<file path="src/rtl/riscv_pkg.sv">
// -----------------------------------------------------------------------------
// riscv_pkg
// Shared definitions for the front end and decode:
//   NOP_INSTR    - canonical bubble (addi x0, x0, 0)
//   if_state_e   - instruction-fetch FSM states
//   OPC_*        - major opcode constants used by decode
//   pc_plus4     - sequential next-PC helper (wraps mod 2^32)
//   opcode_of    - extracts the major opcode field of an instruction word
// -----------------------------------------------------------------------------
package riscv_pkg;

    localparam logic [31:0] NOP_INSTR = 32'h0000_0013;

    typedef enum logic [1:0] {
        ST_RUN   = 2'd0,
        ST_HELD  = 2'd1,
        ST_DRAIN = 2'd2,
        ST_HALT  = 2'd3
    } if_state_e;

    localparam logic [6:0] OPC_LOAD     = 7'b000_0011;
    localparam logic [6:0] OPC_MISC_MEM = 7'b000_1111;
    localparam logic [6:0] OPC_OP_IMM   = 7'b001_0011;
    localparam logic [6:0] OPC_AUIPC    = 7'b001_0111;
    localparam logic [6:0] OPC_STORE    = 7'b010_0011;
    localparam logic [6:0] OPC_OP       = 7'b011_0011;
    localparam logic [6:0] OPC_LUI      = 7'b011_0111;
    localparam logic [6:0] OPC_BRANCH   = 7'b110_0011;
    localparam logic [6:0] OPC_JALR     = 7'b110_0111;
    localparam logic [6:0] OPC_JAL      = 7'b110_1111;
    localparam logic [6:0] OPC_SYSTEM   = 7'b111_0011;

    function automatic logic [31:0] pc_plus4(input logic [31:0] pc);
        return pc + 32'd4;
    endfunction

    function automatic logic [6:0] opcode_of(input logic [31:0] word);
        return word[6:0];
    endfunction

endpackage

</file>
<file path="src/rtl/if_buf.sv">
// -----------------------------------------------------------------------------
// if_buf
// One-entry hold buffer for a fetched instruction that arrives while decode
// is stalled.
//   clk, rst_n            clock, asynchronous active-low reset
//   load                  capture load_data/load_addr, mark full
//   flush                 discard contents (wins over load and unload)
//   unload                contents consumed, mark empty
//   load_data, load_addr  instruction word and its address
//   data, addr, full      buffered word, its address, occupancy flag
// -----------------------------------------------------------------------------
module if_buf
    import riscv_pkg::*;
(
    input  logic        clk,
    input  logic        rst_n,
    input  logic        load,
    input  logic        flush,
    input  logic        unload,
    input  logic [31:0] load_data,
    input  logic [31:0] load_addr,
    output logic [31:0] data,
    output logic [31:0] addr,
    output logic        full
);

    logic [31:0] data_reg;
    logic [31:0] addr_reg;
    logic        full_reg;

    always_ff @(posedge clk or negedge rst_n) begin
        if (!rst_n) begin
            data_reg <= NOP_INSTR;
            addr_reg <= 32'd0;
            full_reg <= 1'b0;
        end else if (flush) begin
            full_reg <= 1'b0;
        end else if (load) begin
            data_reg <= load_data;
            addr_reg <= load_addr;
            full_reg <= 1'b1;
        end else if (unload) begin
            full_reg <= 1'b0;
        end
    end

    assign data = data_reg;
    assign addr = addr_reg;
    assign full = full_reg;

endmodule

</file>
<file path="src/rtl/ifetch.sv">
// -----------------------------------------------------------------------------
// ifetch
// Instruction fetch stage: one outstanding request to instruction memory,
// a one-entry hold buffer for decode stalls, and redirect handling that drains
// a stale in-flight request before fetching the new target.
//
// Parameters
//   RESET_PC        first fetch address after reset
// Ports
//   clk, rst_n      clock, asynchronous active-low reset
//   hold            decode stall; freezes instr/pc_if2id/instr_valid
//   redirect        taken branch / jump from execute (highest priority)
//   redirect_pc     redirect target
//   imem_req        memory request, registered
//   imem_addr       memory request address, registered
//   imem_rvalid     memory read data valid
//   imem_rdata      memory read data
//   instr           instruction to decode (NOP when not valid)
//   pc_if2id        address of instr
//   instr_valid     instr holds a real fetched word
//   fetch_misalign  (only with IFETCH_MISALIGN_TRAP_EN) misaligned redirect
//                   seen; fetch halted until reset
//
// Build option: define IFETCH_MISALIGN_TRAP_EN to trap misaligned redirect
// targets; otherwise the low two target bits are forced to zero.
//
// Memory model assumed: the request presented in a cycle is accepted by the
// memory; rvalid may come back in that same cycle (zero-wait) or later.
// While a request is outstanding, imem_req/imem_addr do not change.
// -----------------------------------------------------------------------------
module ifetch
    import riscv_pkg::*;
#(
    parameter logic [31:0] RESET_PC = 32'h0000_0000
) (
    input  logic        clk,
    input  logic        rst_n,
    input  logic        hold,
    input  logic        redirect,
    input  logic [31:0] redirect_pc,
    output logic        imem_req,
    output logic [31:0] imem_addr,
    input  logic        imem_rvalid,
    input  logic [31:0] imem_rdata,
    output logic [31:0] instr,
    output logic [31:0] pc_if2id,
    output logic        instr_valid
`ifdef IFETCH_MISALIGN_TRAP_EN
    ,
    output logic        fetch_misalign
`endif
);

    if_state_e   state_reg,  state_next;
    logic        req_reg,    req_next;
    logic [31:0] addr_reg,   addr_next;
    logic [31:0] instr_reg,  instr_next;
    logic [31:0] pc_reg,     pc_next;
    logic        valid_reg,  valid_next;

    logic        buf_load;
    logic        buf_flush;
    logic        buf_unload;
    logic [31:0] buf_data;
    logic [31:0] buf_addr;
    logic        buf_full;

    logic [31:0] redirect_target;
    logic        redirect_bad;
    logic        req_in_flight;

`ifdef IFETCH_MISALIGN_TRAP_EN
    logic        misalign_reg, misalign_next;

    assign redirect_target = redirect_pc;
    assign redirect_bad    = |redirect_pc[1:0];
`else
    assign redirect_target = redirect_pc & ~32'h0000_0003;
    assign redirect_bad    = 1'b0;
`endif

    // In RUN the request line is only low for the single cycle after reset,
    // so a raised request in RUN means the memory owes us a response.
    assign req_in_flight = (state_reg == ST_RUN) && req_reg;

    if_buf u_buf (
        .clk       (clk),
        .rst_n     (rst_n),
        .load      (buf_load),
        .flush     (buf_flush),
        .unload    (buf_unload),
        .load_data (imem_rdata),
        .load_addr (addr_reg),
        .data      (buf_data),
        .addr      (buf_addr),
        .full      (buf_full)
    );

    always_ff @(posedge clk or negedge rst_n) begin
        if (!rst_n) begin
            state_reg <= ST_RUN;
            req_reg   <= 1'b0;
            addr_reg  <= RESET_PC;
            instr_reg <= NOP_INSTR;
            pc_reg    <= 32'd0;
            valid_reg <= 1'b0;
`ifdef IFETCH_MISALIGN_TRAP_EN
            misalign_reg <= 1'b0;
`endif
        end else begin
            state_reg <= state_next;
            req_reg   <= req_next;
            addr_reg  <= addr_next;
            instr_reg <= instr_next;
            pc_reg    <= pc_next;
            valid_reg <= valid_next;
`ifdef IFETCH_MISALIGN_TRAP_EN
            misalign_reg <= misalign_next;
`endif
        end
    end

    always_comb begin
        state_next = state_reg;
        req_next   = req_reg;
        addr_next  = addr_reg;
        instr_next = instr_reg;
        pc_next    = pc_reg;
        valid_next = valid_reg;
        buf_load   = 1'b0;
        buf_flush  = 1'b0;
        buf_unload = 1'b0;
`ifdef IFETCH_MISALIGN_TRAP_EN
        misalign_next = misalign_reg;
`endif

        if (redirect && (state_reg != ST_HALT)) begin
            // Redirect overrides hold and any returning data.
            buf_flush  = 1'b1;
            instr_next = NOP_INSTR;
            valid_next = 1'b0;
            if (redirect_bad) begin
                state_next = ST_HALT;
                req_next   = 1'b0;
`ifdef IFETCH_MISALIGN_TRAP_EN
                misalign_next = 1'b1;
`endif
            end else begin
                addr_next = redirect_target;
                // A response still owed for the old path must be swallowed
                // before the new target can be requested. Data returning in
                // this very cycle is simply dropped instead.
                if ((req_in_flight || (state_reg == ST_DRAIN)) && !imem_rvalid) begin
                    state_next = ST_DRAIN;
                    req_next   = 1'b0;
                end else begin
                    state_next = ST_RUN;
                    req_next   = 1'b1;
                end
            end
        end else begin
            unique case (state_reg)
                ST_RUN: begin
                    if (req_reg && imem_rvalid) begin
                        if (hold) begin
                            buf_load   = 1'b1;
                            req_next   = 1'b0;
                            state_next = ST_HELD;
                        end else begin
                            instr_next = imem_rdata;
                            pc_next    = addr_reg;
                            valid_next = 1'b1;
                            addr_next  = pc_plus4(addr_reg);
                        end
                    end else begin
                        // No data this cycle (or a late response after
                        // reset while the request line was still low).
                        if (!hold) begin
                            instr_next = NOP_INSTR;
                            valid_next = 1'b0;
                        end
                        req_next = 1'b1;
                    end
                end
                ST_HELD: begin
                    if (!hold) begin
                        if (buf_full) begin
                            instr_next = buf_data;
                            pc_next    = buf_addr;
                            valid_next = 1'b1;
                            buf_unload = 1'b1;
                        end
                        addr_next  = pc_plus4(addr_reg);
                        req_next   = 1'b1;
                        state_next = ST_RUN;
                    end
                end
                ST_DRAIN: begin
                    // imem_addr already holds the latest redirect target.
                    if (imem_rvalid) begin
                        req_next   = 1'b1;
                        state_next = ST_RUN;
                    end
                end
                ST_HALT: begin
                    state_next = ST_HALT;
                end
                default: begin
                    state_next = ST_RUN;
                end
            endcase
        end
    end

    assign imem_req    = req_reg;
    assign imem_addr   = addr_reg;
    assign instr       = instr_reg;
    assign pc_if2id    = pc_reg;
    assign instr_valid = valid_reg;
`ifdef IFETCH_MISALIGN_TRAP_EN
    assign fetch_misalign = misalign_reg;
`endif

endmodule

</file>
<file path="config.mk">
export PLATFORM = ihp-sg13g2
export DESIGN_NAME = ifetch
export DESIGN_NICKNAME = d
export VERILOG_FILES = /design/src/rtl/riscv_pkg.sv /design/src/rtl/if_buf.sv /design/src/rtl/ifetch.sv
export SDC_FILE = /design/constraint.sdc
export NUM_CORES = 1
export LEC_CHECK = 0
export ABC_AREA = 1
export BUFFER_PORTS_ARGS = -buffer_cell sg13g2_buf_2
export CAP_MARGIN = 20
export CORE_ASPECT_RATIO = 0.8
export CORE_MARGIN = 20
export CORE_UTILIZATION = 50
export DETAILED_ROUTE_END_ITERATION = 8
export HOLD_SLACK_MARGIN = 0.03
export PLACE_DENSITY = 0.76
export SLEW_MARGIN = 20
export SYNTH_ARGS = -nofsm -noshare
export SYNTH_HDL_FRONTEND = slang
export SYNTH_SLANG_ARGS = --single-unit
</file>
<file path="constraint.sdc">
create_clock -name clk -period 3.4 [get_ports clk]
set_input_delay 0.51 -clock clk [delete_from_list [all_inputs] [get_ports clk]]
set_output_delay 0.51 -clock clk [all_outputs]
set_load 0.05 [all_outputs]
</file>
==> implementation parameters, run 1 <==
Parameter                              Value

Global routing
  Wire length of the first global-routing pass ... 43.0 mm
  Largest net degree at the start of global routing ... 17
  Via count of the first global-routing pass ... 6475
  Global-route total usage across every layer ... 8.98%
  Total grt overflow ... 0
  Initial antenna violation count ... 0

Power and ir drop
  Power per standard cell area ... 526 nW/um^2
  Highest ir drop seen on vdd ... about 8 mV
  Static leakage ... 670 nW

Detailed routing
  Average via count per standard cell ... 5.98
  Number of nets still failing antenna checks after routing ... 0
  Post-route Metal2 wirelength ... 14.6 mm
  Routed length on Metal3 ... 12.9 mm
  Metal4 wire length ... 373 um
  Via Count ... 6168
  Post-Route WL ... 27.9 mm
  Iteration count of the initial detailed-routing pass ... 4
  Violation count after the first detailed-routing iteration ... 294
  WL per Instance ... 27.0 um
  DRC violations left ... 0

Clock tree
  Number of buffers inserted during clock tree synthesis ... around 50
  Max Buffers Root-to-Sink ... 3
  Quantity of hold-fixing buffers added after cts ... 0
  CTS tree ... built
  Clk Latency, worst-skew pair ... 0.37 ns
  Gates resized, CTS repair ... 0
  Clock slew seen by the registers of the worst setup and hold paths ... 0.03 ns
  Clock net sink count ... between 150 and 200
  Root buffer selected by CTS ... sg13g2_buf_8
  Depth of the CTS H-tree ... 5

Timing
  Sum of negative setup slack ... 0 ns
  Share of the clock period used by the worst path ... 88.8%
  Final setup skew ... 0.0149 ns
  Total count of hold-check failures in the final report ... 0
  Worst slew margin ... between 80% and 90%
  Tightest Pin Transition ... 0.422 ns
  Max Fclk ... 331 MHz
  Final setup viols ... 0
  RSZ-0062 raised after global routing ... false
  Pins over their fanout limit ... 1
  Final Max Slew Viols ... 0
  Post-route minimum period ... slightly above 3 ns

Synth
  Post-synthesis cell count ... 773
  Synth top area share ... between 50 and 60%
  Synthesis warning total ... 1
  Cell taking the most area after synthesis ... sg13g2_dfrbpq_1
  Sequential fraction of the synthesis area ... approximately three fifths
  Cell area after technology mapping ... 13300 sq um
  Synth cell types ... 25
  Number of storage elements in the synthesis netlist ... around 160
  Synthesized area per cell ... 17.2 sq um
  Top cells by area in the synthesized netlist ... sg13g2_dfrbpq_1, sg13g2_o21ai_1, sg13g2_nand2_1
  Primary flip-flop cell chosen by synthesis mapping ... sg13g2_dfrbpq_1

Place
  HPWL after detailed placement ... approximately 22 mm
  Global placement routability congestion ... around 0.54
  # port buffers ... 160
  Standard cell area after detailed placement ... 15100 sq um

Floorplanning
  Total number of tap cells ... 0
  Die outline area ... 41400 sq um
  Placeable core region ... 25400 sq um
  Top-level I/O count ... 167
  Standard-cell row count ... 37
  Starting density of the core ... 52.3%
  Y dimension of the die ... 186 um
  Width of the chip ... 222 um

Setup path
  Delay of the slowest critical-path stage ... 0.28 ns
  Cell depth of the worst flop-to-flop path ... 18
  CP Cell Sequence ... nand2_2 -> nor3_2 -> nand4_1 -> nor3_2 -> nand4_1 -> nor3_2 -> nand4_1 -> buf_2 -> nor3_2 -> nand3_1 -> nor3_2 -> nand3_1 -> nor3_2 -> nand2_1 -> nand2_1 -> nand3_1 -> nand2_1 -> nand2_2
  Required time reported for the critical path endpoint ... 3.65 ns
  Launching point of the worst reg2reg path ... imem_addr[2]
  Worst-path cell with the longest stage delay ... sg13g2_nand4_1
  Type of destination of the critical path ... flop
  Maximum fanout along the worst path ... 5
  Startpoint of the worst setup timing path ... imem_addr[2]
  Register-to-register setup slack ... 0.38 ns
  Startpoint kind of the worst setup timing path ... flop
  Cell type with the highest occurrence count on the critical path ... sg13g2_nor3_2
  Start-to-end type of the worst setup path ... flop to flop
  Critical R2R Capture ... imem_addr[31]
  Worst endpoint data arrival time ... 3.27 ns

Min path
  Critical hold path startpoint ... instr[18]
  Capture endpoint of the worst hold path ... instr[18]
  Kind of path behind the tightest hold check ... flop to flop
  Worst hold path depth ... 2

Final layout
  Number of antenna repair diodes ... 0
  Net total in the final layout ... 1101
  Post-layout instance area ... 16600 sq um
  Commonest non-fill, non-tap cell in the layout ... sg13g2_buf_2
  Top library cells by usage in the layout, fill and taps aside ... sg13g2_buf_2, sg13g2_dfrbpq_1, sg13g2_o21ai_1
  Area growth from synthesis to layout ... 24.7%
  Share of cells above drive strength 1 ... 22.0%

Run status
  Violations in the final reports ... max-fanout violations
  Result of the run ... complete, but fails checks

Flow run
  Max-cap violations ... 0
-- layer usage --
layer | up-vias | global-route usage, % | share of wire (%)
Metal1 | 3273 | - | -
Metal4 | 0 | 0.215 | 1.3
Metal5 | - | 0 | 0
Metal2 | 2826 | 21.3 | 53
Metal3 | 69 | 15.1 | 46
-- critical path, delay by kind of cell, from the launching register on --
family | cells | cell delay [ns]
DFF | 1 | 0.21
and+or+nand+nor | 17 | 2.59
buffers and inverters | 1 | 0.12
-- per-stage QoR --
| step | utilization (%) | power [mW] | worst slack [ns] | cells | hold slack, ns |
|---|---|---|---|---|---|
| 6_report | 65.3 | 8.74 | 0.380 | 1031 | 0.286 |
| 5_1_grt | 65.3 | 9.16 | 0.0540 | 1031 | 0.279 |
| 4_1_cts | 65.2 | 8.78 | 0.269 | 1029 | 0.287 |
| 3_5_place_dp | 59.3 | 6.74 | 0.268 | 979 | 0.283 |
| 3_3_place_gp | 59.3 | 6.67 | 0.447 | 979 | 0.278 |
| 2_1_floorplan | - | 5.86 | 0.761 | 776 | 0.268 |
-- synth_stat cells, types with 9 or more instances --
master             n
sg13g2_mux2_1     29
sg13g2_a21oi_1    72
sg13g2_nand2b_1    9
sg13g2_o21ai_1   123
sg13g2_dfrbpq_1  159
sg13g2_inv_1      41
sg13g2_nor2_1     80
sg13g2_a22oi_1    36
sg13g2_buf_1      52
sg13g2_xnor2_1    10
sg13g2_nand2_1   100
sg13g2_a21o_1     19
-- final cells by class --
| cell class | instances | area, sq um |
|---|---|---|
| Sequential cell | 159 | 7790 |
| Inverter | 48 | 281 |
| Fill cell | 1264 | 8840 |
| Clock buffer | 49 | 1500 |
| Timing Repair Buffer | 261 | 2190 |
| Tie cell | 4 | 29.0 |
| Multi-Input combinational cell | 509 | 4800 |
| Clock inverter | 1 | 5.44 |
-- report_power, final --
part / total (mW) / switching [mW] / internal (mW)
registers: 4.04 / 0.323 / 3.71
logic: 2.68 / 1.85 / 0.823
clock network: 2.02 / 0.626 / 1.39
-- cell families after synthesis --
kind of cell           share of synthesized area (%)
buffers and inverters                           5.38
flip-flops                                      58.5
other                                         0.0545
AND/OR/NAND/NOR                                 13.0
XOR/XNOR                                        1.09
multiplexers                                    3.95
AO/OA/AOI/OAI                                   18.0
-- worst max path at each step --
stage | to | slack, ns | cells after the start
6_report | imem_addr[31] | 0.38 | 18
5_1_grt | imem_addr[31] | 0.05 | 18
4_1_cts | imem_addr[31] | 0.27 | 17
3_5_place_dp | imem_addr[31] | 0.27 | 17
3_3_place_gp | imem_addr[31] | 0.45 | 17
2_1_floorplan | imem_addr[31] | 0.76 | 18
-- what timing repair did --
item	in CTS	in global routing
endpoints found under the hold margin	0	0
endpoints found under the setup margin	0	2
setup buffers	0	2
Note: power is estimated with default switching activity, not from simulation.
==> run 2, diff against run 1 <==
--- a/config.mk
+++ b/config.mk
@@ -14,6 +14,7 @@
 export DETAILED_ROUTE_END_ITERATION = 8
 export HOLD_SLACK_MARGIN = 0.03
 export PLACE_DENSITY = 0.76
+export REMOVE_ABC_BUFFERS = 1
 export SLEW_MARGIN = 20
 export SYNTH_ARGS = -nofsm -noshare
 export SYNTH_HDL_FRONTEND = slang
==> constraint.sdc (replaced) <==
create_clock -name clk -period 3.22 [get_ports clk]
set_input_delay 0.483 -clock clk [delete_from_list [all_inputs] [get_ports clk]]
set_output_delay 0.483 -clock clk [all_outputs]
set_load 0.05 [all_outputs]
==> run 2 against run 1 <==
  * The run still ends with max-fanout violations unresolved
  * Clock skew fell by 0.0092 ns
  * Clock power rose by 4%
  * Sequential power rose by 5.4%
  * Worst hold slack got worse by 0.013 ns
  * Die area did not move
  * Combinational power rose by 5%
==> implementation parameters, run 2 (synthesis gave the netlist of run 1 again) <==
Parameter                              Value

Setup path
  Startpoint kind of the worst setup timing path ... flop
  Critical R2R Capture ... imem_addr[30]
  Delay of the slowest critical-path stage ... approximately 0.30 ns
  Largest delay share family, worst path ... simple AND/OR/NAND/NOR gates
  Launching point of the worst reg2reg path ... imem_addr[2]
  CP Cell Sequence ... nand2_2 -> nor3_2 -> nand4_1 -> nor3_2 -> nand4_1 -> nor3_2 -> nand4_1 -> nor3_2 -> nand3_1 -> nor3_2 -> nand3_1 -> nor3_2 -> nand2b_1 -> nand3_1 -> nand2b_1 -> nand2_1
  Cell type with the highest occurrence count on the critical path ... sg13g2_nor3_2
  Worst endpoint data arrival time ... 3.20 ns
  Register-to-register setup slack ... 0.27 ns
  Startpoint of the worst setup timing path ... imem_addr[2]
  Number of gates on the worst path with buffers counted ... 16
  Maximum fanout along the worst path ... 5
  Type of destination of the critical path ... flop
  Required time reported for the critical path endpoint ... 3.47 ns
  Start-to-end type of the worst setup path ... flop to flop
  Number of buffer and inverter stages on the critical path ... 0
  Cell depth of the worst flop-to-flop path ... 16
  Endpoint of the most critical setup path ... imem_addr[30]
  Worst-path cell with the longest stage delay ... sg13g2_nand3_1

Place
  Global placement routability congestion ... between 0.5 and 0.6
  Number of placed instances, taps included ... 976
  # port buffers ... 160
  Worst slack, placed ... 0.323 ns
  Standard cell area after detailed placement ... 15100 sq um
  HPWL after detailed placement ... between 20 and 25 mm

Final layout
  Net total in the final layout ... 1096
  Area occupied by multi-input gates ... 4800 sq um
  Post-layout instance area ... approximately 17000 sq um
  Storage cell area ... 7790 sq um
  Share of cells above drive strength 1 ... between 20 and 25%
  Filler cell count in the final layout ... 1238
  Commonest non-fill, non-tap cell in the layout ... sg13g2_buf_2
  Count of placed standard cells in the final layout, fillers left out ... 1026
  Top library cells by usage in the layout, fill and taps aside ... sg13g2_buf_2, sg13g2_dfrbpq_1, sg13g2_o21ai_1
  Area growth from synthesis to layout ... 24.4%
  Post-route core utilization ... 65.1%
  Number of antenna repair diodes ... 0

Timing
  Tightest Pin Transition ... approximately 0.32 ns
  Total count of hold-check failures in the final report ... 0
  Final setup viols ... 0
  Pins over their fanout limit ... 1
  Minimum setup slack in the final design ... 0.266 ns
  Post-route minimum period ... 2.95 ns
  Worst slew margin ... 87.2%
  Final setup skew ... 0.00573 ns
  Max Fclk ... 339 MHz
  Share of the clock period used by the worst path ... about nine tenths
  Final Max Slew Viols ... 0
  RSZ-0062 raised after global routing ... false

Clock tree
  Clk Latency, worst-skew pair ... 0.36 ns
  Depth of the CTS H-tree ... 5
  Gates resized, CTS repair ... 0
  Quantity of hold-fixing buffers added after cts ... 0
  Number of buffers inserted during clock tree synthesis ... 49
  Clock slew seen by the registers of the worst setup and hold paths ... 0.03 ns
  Clock net sink count ... 159
  Root buffer selected by CTS ... sg13g2_buf_8
  Max Buffers Root-to-Sink ... 3
  Post-CTS Repair Setup Buffers ... 0
  CTS tree ... built

Power and ir drop
  Power per standard cell area ... 554 nW/um^2
  Static leakage ... 674 nW
  Highest ir drop seen on vdd ... approximately 5.4 mV

Floorplanning
  Starting density of the core ... between 50% and 60%
  Width of the chip ... between 200 and 250 um
  Placeable core region ... 25400 sq um
  Top-level I/O count ... 167
  Total number of tap cells ... 0
  Standard-cell row count ... 37
  Die outline area ... between 40000 and 50000 sq um
  Y dimension of the die ... 186 um

Global routing
  Wire length of the first global-routing pass ... 41.3 mm
  Total grt overflow ... 0
  Largest net degree at the start of global routing ... 17
  Initial antenna violation count ... 0
  Global-route total usage across every layer ... 8.59%
  Via count of the first global-routing pass ... 6306

Detailed routing
  Post-Route WL ... 26.9 mm
  Average via count per standard cell ... 5.96
  Number of nets still failing antenna checks after routing ... 0
  Violation count after the first detailed-routing iteration ... 321
  DRC violations left ... 0
  WL per Instance ... 26.2 um
  Iteration count of the initial detailed-routing pass ... 4
  Via Count ... 6115

Min path
  Critical hold path startpoint ... imem_rdata[0]
  Kind of path behind the tightest hold check ... input pin to flop

Run status
  Result of the run ... complete, but fails checks
  Violations in the final reports ... max-fanout violations

Flow run
  Max-cap violations ... 0
-- run 2: cell count changes in the layout (fill, tap and decap cells not counted) --
cell          previous run  this run
sg13g2_buf_2           163       162
sg13g2_buf_1            98        94
-- run 2: layout make-up --
type	count	share of cell area, %
Timing Repair Buffer	256	13.0
Tie cell	4	0.175
Sequential cell	159	47.0
Multi-Input combinational cell	509	29.0
Inverter	48	1.70
Clock buffer	49	9.08
Clock inverter	1	0.0329
-- run 2: how the worst min path moves through the flow --
stage | endpoint | cells after the start
after global placement | instr[16] | 2
after CTS | u_buf.data[0] | 2
after floorplan | u_buf.data[0] | 2
after detailed placement | u_buf.addr[14] | 2
after global routing | u_buf.data[0] | 2
final | u_buf.data[0] | 2
-- run 2: routing by layer --
| layer | global-route usage (%) | vias to the layer above | wire length (um) | part of all wire (%) |
|---|---|---|---|---|
| Metal1 | - | 3268 | - | - |
| Metal2 | 20.1 | 2754 | 13600 | 50 |
| Metal3 | 14.7 | 93 | 12800 | 48 |
| Metal4 | 0.0754 | 0 | 493 | 1.8 |
| Metal5 | 0 | - | 0 | 0 |
-- run 2: where the power goes --
part / internal, mW / switching [mW] / total (mW)
clock: 1.47 / 0.636 / 2.11
sequential: 3.92 / 0.343 / 4.26
combinational: 0.865 / 1.94 / 2.81
total: 6.26 / 2.92 / 9.18
-- run 2: through the flow --
stage	hold slack (ns)	TNS (ns)	power, mW
after global routing	0.270	0	9.62
after detailed placement	0.282	0	7.10
final	0.274	0	9.18
after CTS	0.252	0	9.23
after floorplan	0.268	-60.24	6.18
after global placement	0.278	0	7.04
==> run 3, diff against run 2 <==
--- a/config.mk
+++ b/config.mk
@@ -10,10 +10,10 @@
 export CAP_MARGIN = 20
 export CORE_ASPECT_RATIO = 0.8
 export CORE_MARGIN = 20
-export CORE_UTILIZATION = 50
+export CORE_UTILIZATION = 55
 export DETAILED_ROUTE_END_ITERATION = 8
 export HOLD_SLACK_MARGIN = 0.03
-export PLACE_DENSITY = 0.76
+export PLACE_DENSITY = 0.82
 export REMOVE_ABC_BUFFERS = 1
 export SLEW_MARGIN = 20
 export SYNTH_ARGS = -nofsm -noshare
==> run 3 against run 2 <==
  * The run still ends with max-fanout violations unresolved
  * Sequential power about the same
  * Via count rose by 2.5%
  * Critical path depth grew 1
  * Design area increased by 0.14%
  * Worst hold slack improved by 0.0019 ns
  * Power is 0.49% higher
  * Utilization increased by 5.1 points
  * Flip-flop and latch count is the same
  * Count of clock-buffer cells in the layout is the same
  * Fmax increased by 4.9%
  * Routed wire length up 1.6%
  * Largest power group unchanged
==> implementation parameters, run 3 (synthesis gave the netlist of run 1 again) <==
Parameter                              Value

Clock tree
  Root buffer selected by CTS ... sg13g2_buf_8
  Clk Latency, worst-skew pair ... 0.37 ns
  Clock net sink count ... 159
  Clock slew seen by the registers of the worst setup and hold paths ... 0.03 ns
  Quantity of hold-fixing buffers added after cts ... 0
  Number of buffers inserted during clock tree synthesis ... 49
  Max Buffers Root-to-Sink ... 3
  CTS tree ... built
  Depth of the CTS H-tree ... 5

Floorplanning
  Standard-cell row count ... 36
  Y dimension of the die ... 179 um
  Die outline area ... 38300 sq um
  Width of the chip ... 214 um
  Top-level I/O count ... approximately 170
  Total number of tap cells ... 0
  Starting density of the core ... 56.3%
  Placeable core region ... between 20000 and 25000 sq um

Timing
  Total count of hold-check failures in the final report ... 0
  Minimum setup slack in the final design ... 0.404 ns
  Tightest Pin Transition ... about 0.38 ns
  Final Max Slew Viols ... 0
  Share of the clock period used by the worst path ... ~87%
  Final setup viols ... 0
  Pins over their fanout limit ... 1
  Worst slew margin ... roughly 85%
  Post-route minimum period ... ~2.8 ns
  Max Fclk ... 355 MHz
  Final setup skew ... 0.0130 ns
  RSZ-0062 raised after global routing ... false

Detailed routing
  Iteration count of the initial detailed-routing pass ... 4
  Metal4 wire length ... 424 um
  WL per Instance ... 26.6 um
  Average via count per standard cell ... 6.10
  Post-route Metal2 wirelength ... 14.2 mm
  Routed length on Metal3 ... about 13 mm
  DRC violations left ... 0
  Post-Route WL ... 27.3 mm
  Violation count after the first detailed-routing iteration ... 309
  Via Count ... 6266
  Number of nets still failing antenna checks after routing ... 0

Final layout
  Net total in the final layout ... 1098
  Post-route core utilization ... 70.2%
  Filler cell count in the final layout ... about 1100
  Number of antenna repair diodes ... 0
  Area occupied by multi-input gates ... 4800 sq um
  Storage cell area ... 7790 sq um
  Area growth from synthesis to layout ... 24.6%
  Share of cells above drive strength 1 ... 22.5%
  Top library cells by usage in the layout, fill and taps aside ... sg13g2_buf_2, sg13g2_dfrbpq_1, sg13g2_o21ai_1
  Commonest non-fill, non-tap cell in the layout ... sg13g2_buf_2

Power and ir drop
  Internal Power ... 6.26 mW
  Part of the power in registers ... a little under half
  Net switching power ... 2.96 mW
  Relative contribution of the clock network to total power ... 23.0%
  Share of power burned in combinational logic ... 30.6%
  Static leakage ... between 500 and 600 nW
  Power per standard cell area ... between 500 and 600 nW/um^2
  Highest ir drop seen on vdd ... between 6 and 7 mV
  Net switching share of the total power ... between 30% and 40%

Setup path
  Cell depth of the worst flop-to-flop path ... 17
  Startpoint kind of the worst setup timing path ... flop
  Critical R2R Capture ... imem_addr[30]
  Maximum fanout along the worst path ... 5
  Worst endpoint data arrival time ... ~3 ns
  Launching point of the worst reg2reg path ... imem_addr[3]
  Required time reported for the critical path endpoint ... between 3 and 4 ns
  Register-to-register setup slack ... 0.40 ns
  Start-to-end type of the worst setup path ... flop to flop
  Type of destination of the critical path ... flop

Place
  # port buffers ... 160
  Global placement routability congestion ... around 0.54
  HPWL after detailed placement ... 20.8 mm
  Worst slack, placed ... 0.255 ns

Global routing
  Initial antenna violation count ... 0
  Via count of the first global-routing pass ... 6432
  Largest net degree at the start of global routing ... 17
  Wire length of the first global-routing pass ... 42.6 mm
  Global-route total usage across every layer ... 9.53%
  Total grt overflow ... 0

Min path
  Kind of path behind the tightest hold check ... input pin to flop
  Worst hold path depth ... 2
  Critical hold path startpoint ... imem_rdata[4]
  Capture endpoint of the worst hold path ... u_buf.data[4]

Run status
  Violations in the final reports ... max-fanout violations
  Result of the run ... complete, but fails checks

Flow run
  Max-cap violations ... 0
run 3: cell types whose count changed in the layout (fill, tap and decap cells not counted), sizes merged:
cell | previous run | this run
buf | 305 | 307
run 3: worst max path at each step:
stage / endpoint / slack [ns] / cells after the start / from
global placement: imem_addr[31] / 0.38 / 17 / imem_addr[2]
CTS: imem_addr[30] / 0.24 / 16 / imem_addr[2]
global route: imem_addr[30] / 0.02 / 17 / imem_addr[2]
floorplan: pc_if2id[10] / -1.52 / 9 / state_reg[0]
finish: imem_addr[30] / 0.40 / 17 / imem_addr[3]
detailed placement: imem_addr[30] / 0.25 / 16 / imem_addr[2]
run 3: metal layers:
layer | share of wire, % | global-route usage [%]
Metal5 | 0 | 0
Metal4 | 1.6 | 0.0118
Metal3 | 47 | 15.7
Metal2 | 52 | 23.3
run 3: power by group through the flow:
stage	sequential [mW]	clock, mW	combinational, mW
floorplan	5.04	0	1.14
global placement	4.27	0	2.75
detailed placement	4.29	0	2.81
CTS	4.28	2.13	2.84
global route	4.34	2.22	3.08
finish	4.28	2.13	2.82
run 3: through the flow:
stage                     setup TNS, ns  area, sq um  std cells  hold WS, ns  total power, mW
after detailed placement              0        15000        974        0.281             7.10
final                                 0        16600       1028        0.276             9.22
after floorplan                  -60.24        12900        720        0.268             6.18
after global routing                  0        16600       1028        0.247             9.64
after global placement                0        15000        974        0.278             7.02
after CTS                             0        16600       1024        0.257             9.24
run 3: critical path, cell delays in order (launching register included):
cell             delay, ns
sg13g2_dfrbpq_1       0.20
sg13g2_nand2_2        0.09
sg13g2_nor3_2         0.16
sg13g2_nand4_1        0.23
sg13g2_nor3_2         0.16
sg13g2_nand4_1        0.22
sg13g2_nor3_2         0.17
sg13g2_nand4_1        0.14
sg13g2_buf_2          0.11
sg13g2_nor3_2         0.14
sg13g2_nand3_1        0.24
sg13g2_nor3_2         0.19
sg13g2_nand3_1        0.23
sg13g2_nor3_2         0.15
sg13g2_nand2b_1       0.11
sg13g2_nand3_1        0.07
sg13g2_nand2b_1       0.05
sg13g2_nand2_1        0.04
run 3: cell type report:
| class | count | area share, % |
|---|---|---|
| clock buffer | 49 | 9.07 |
| clock inverter | 1 | 0.0328 |
| inverter | 48 | 1.70 |
| multi-input combinational | 509 | 29.0 |
| sequential | 159 | 47.0 |
| tie | 4 | 0.175 |
| timing repair buffer | 258 | 13.1 |
run 3: timing repair:
item / CTS / global route
setup endpoints to repair: 0 / 5
resized for setup: 0 / 0
setup buffers: 0 / 4
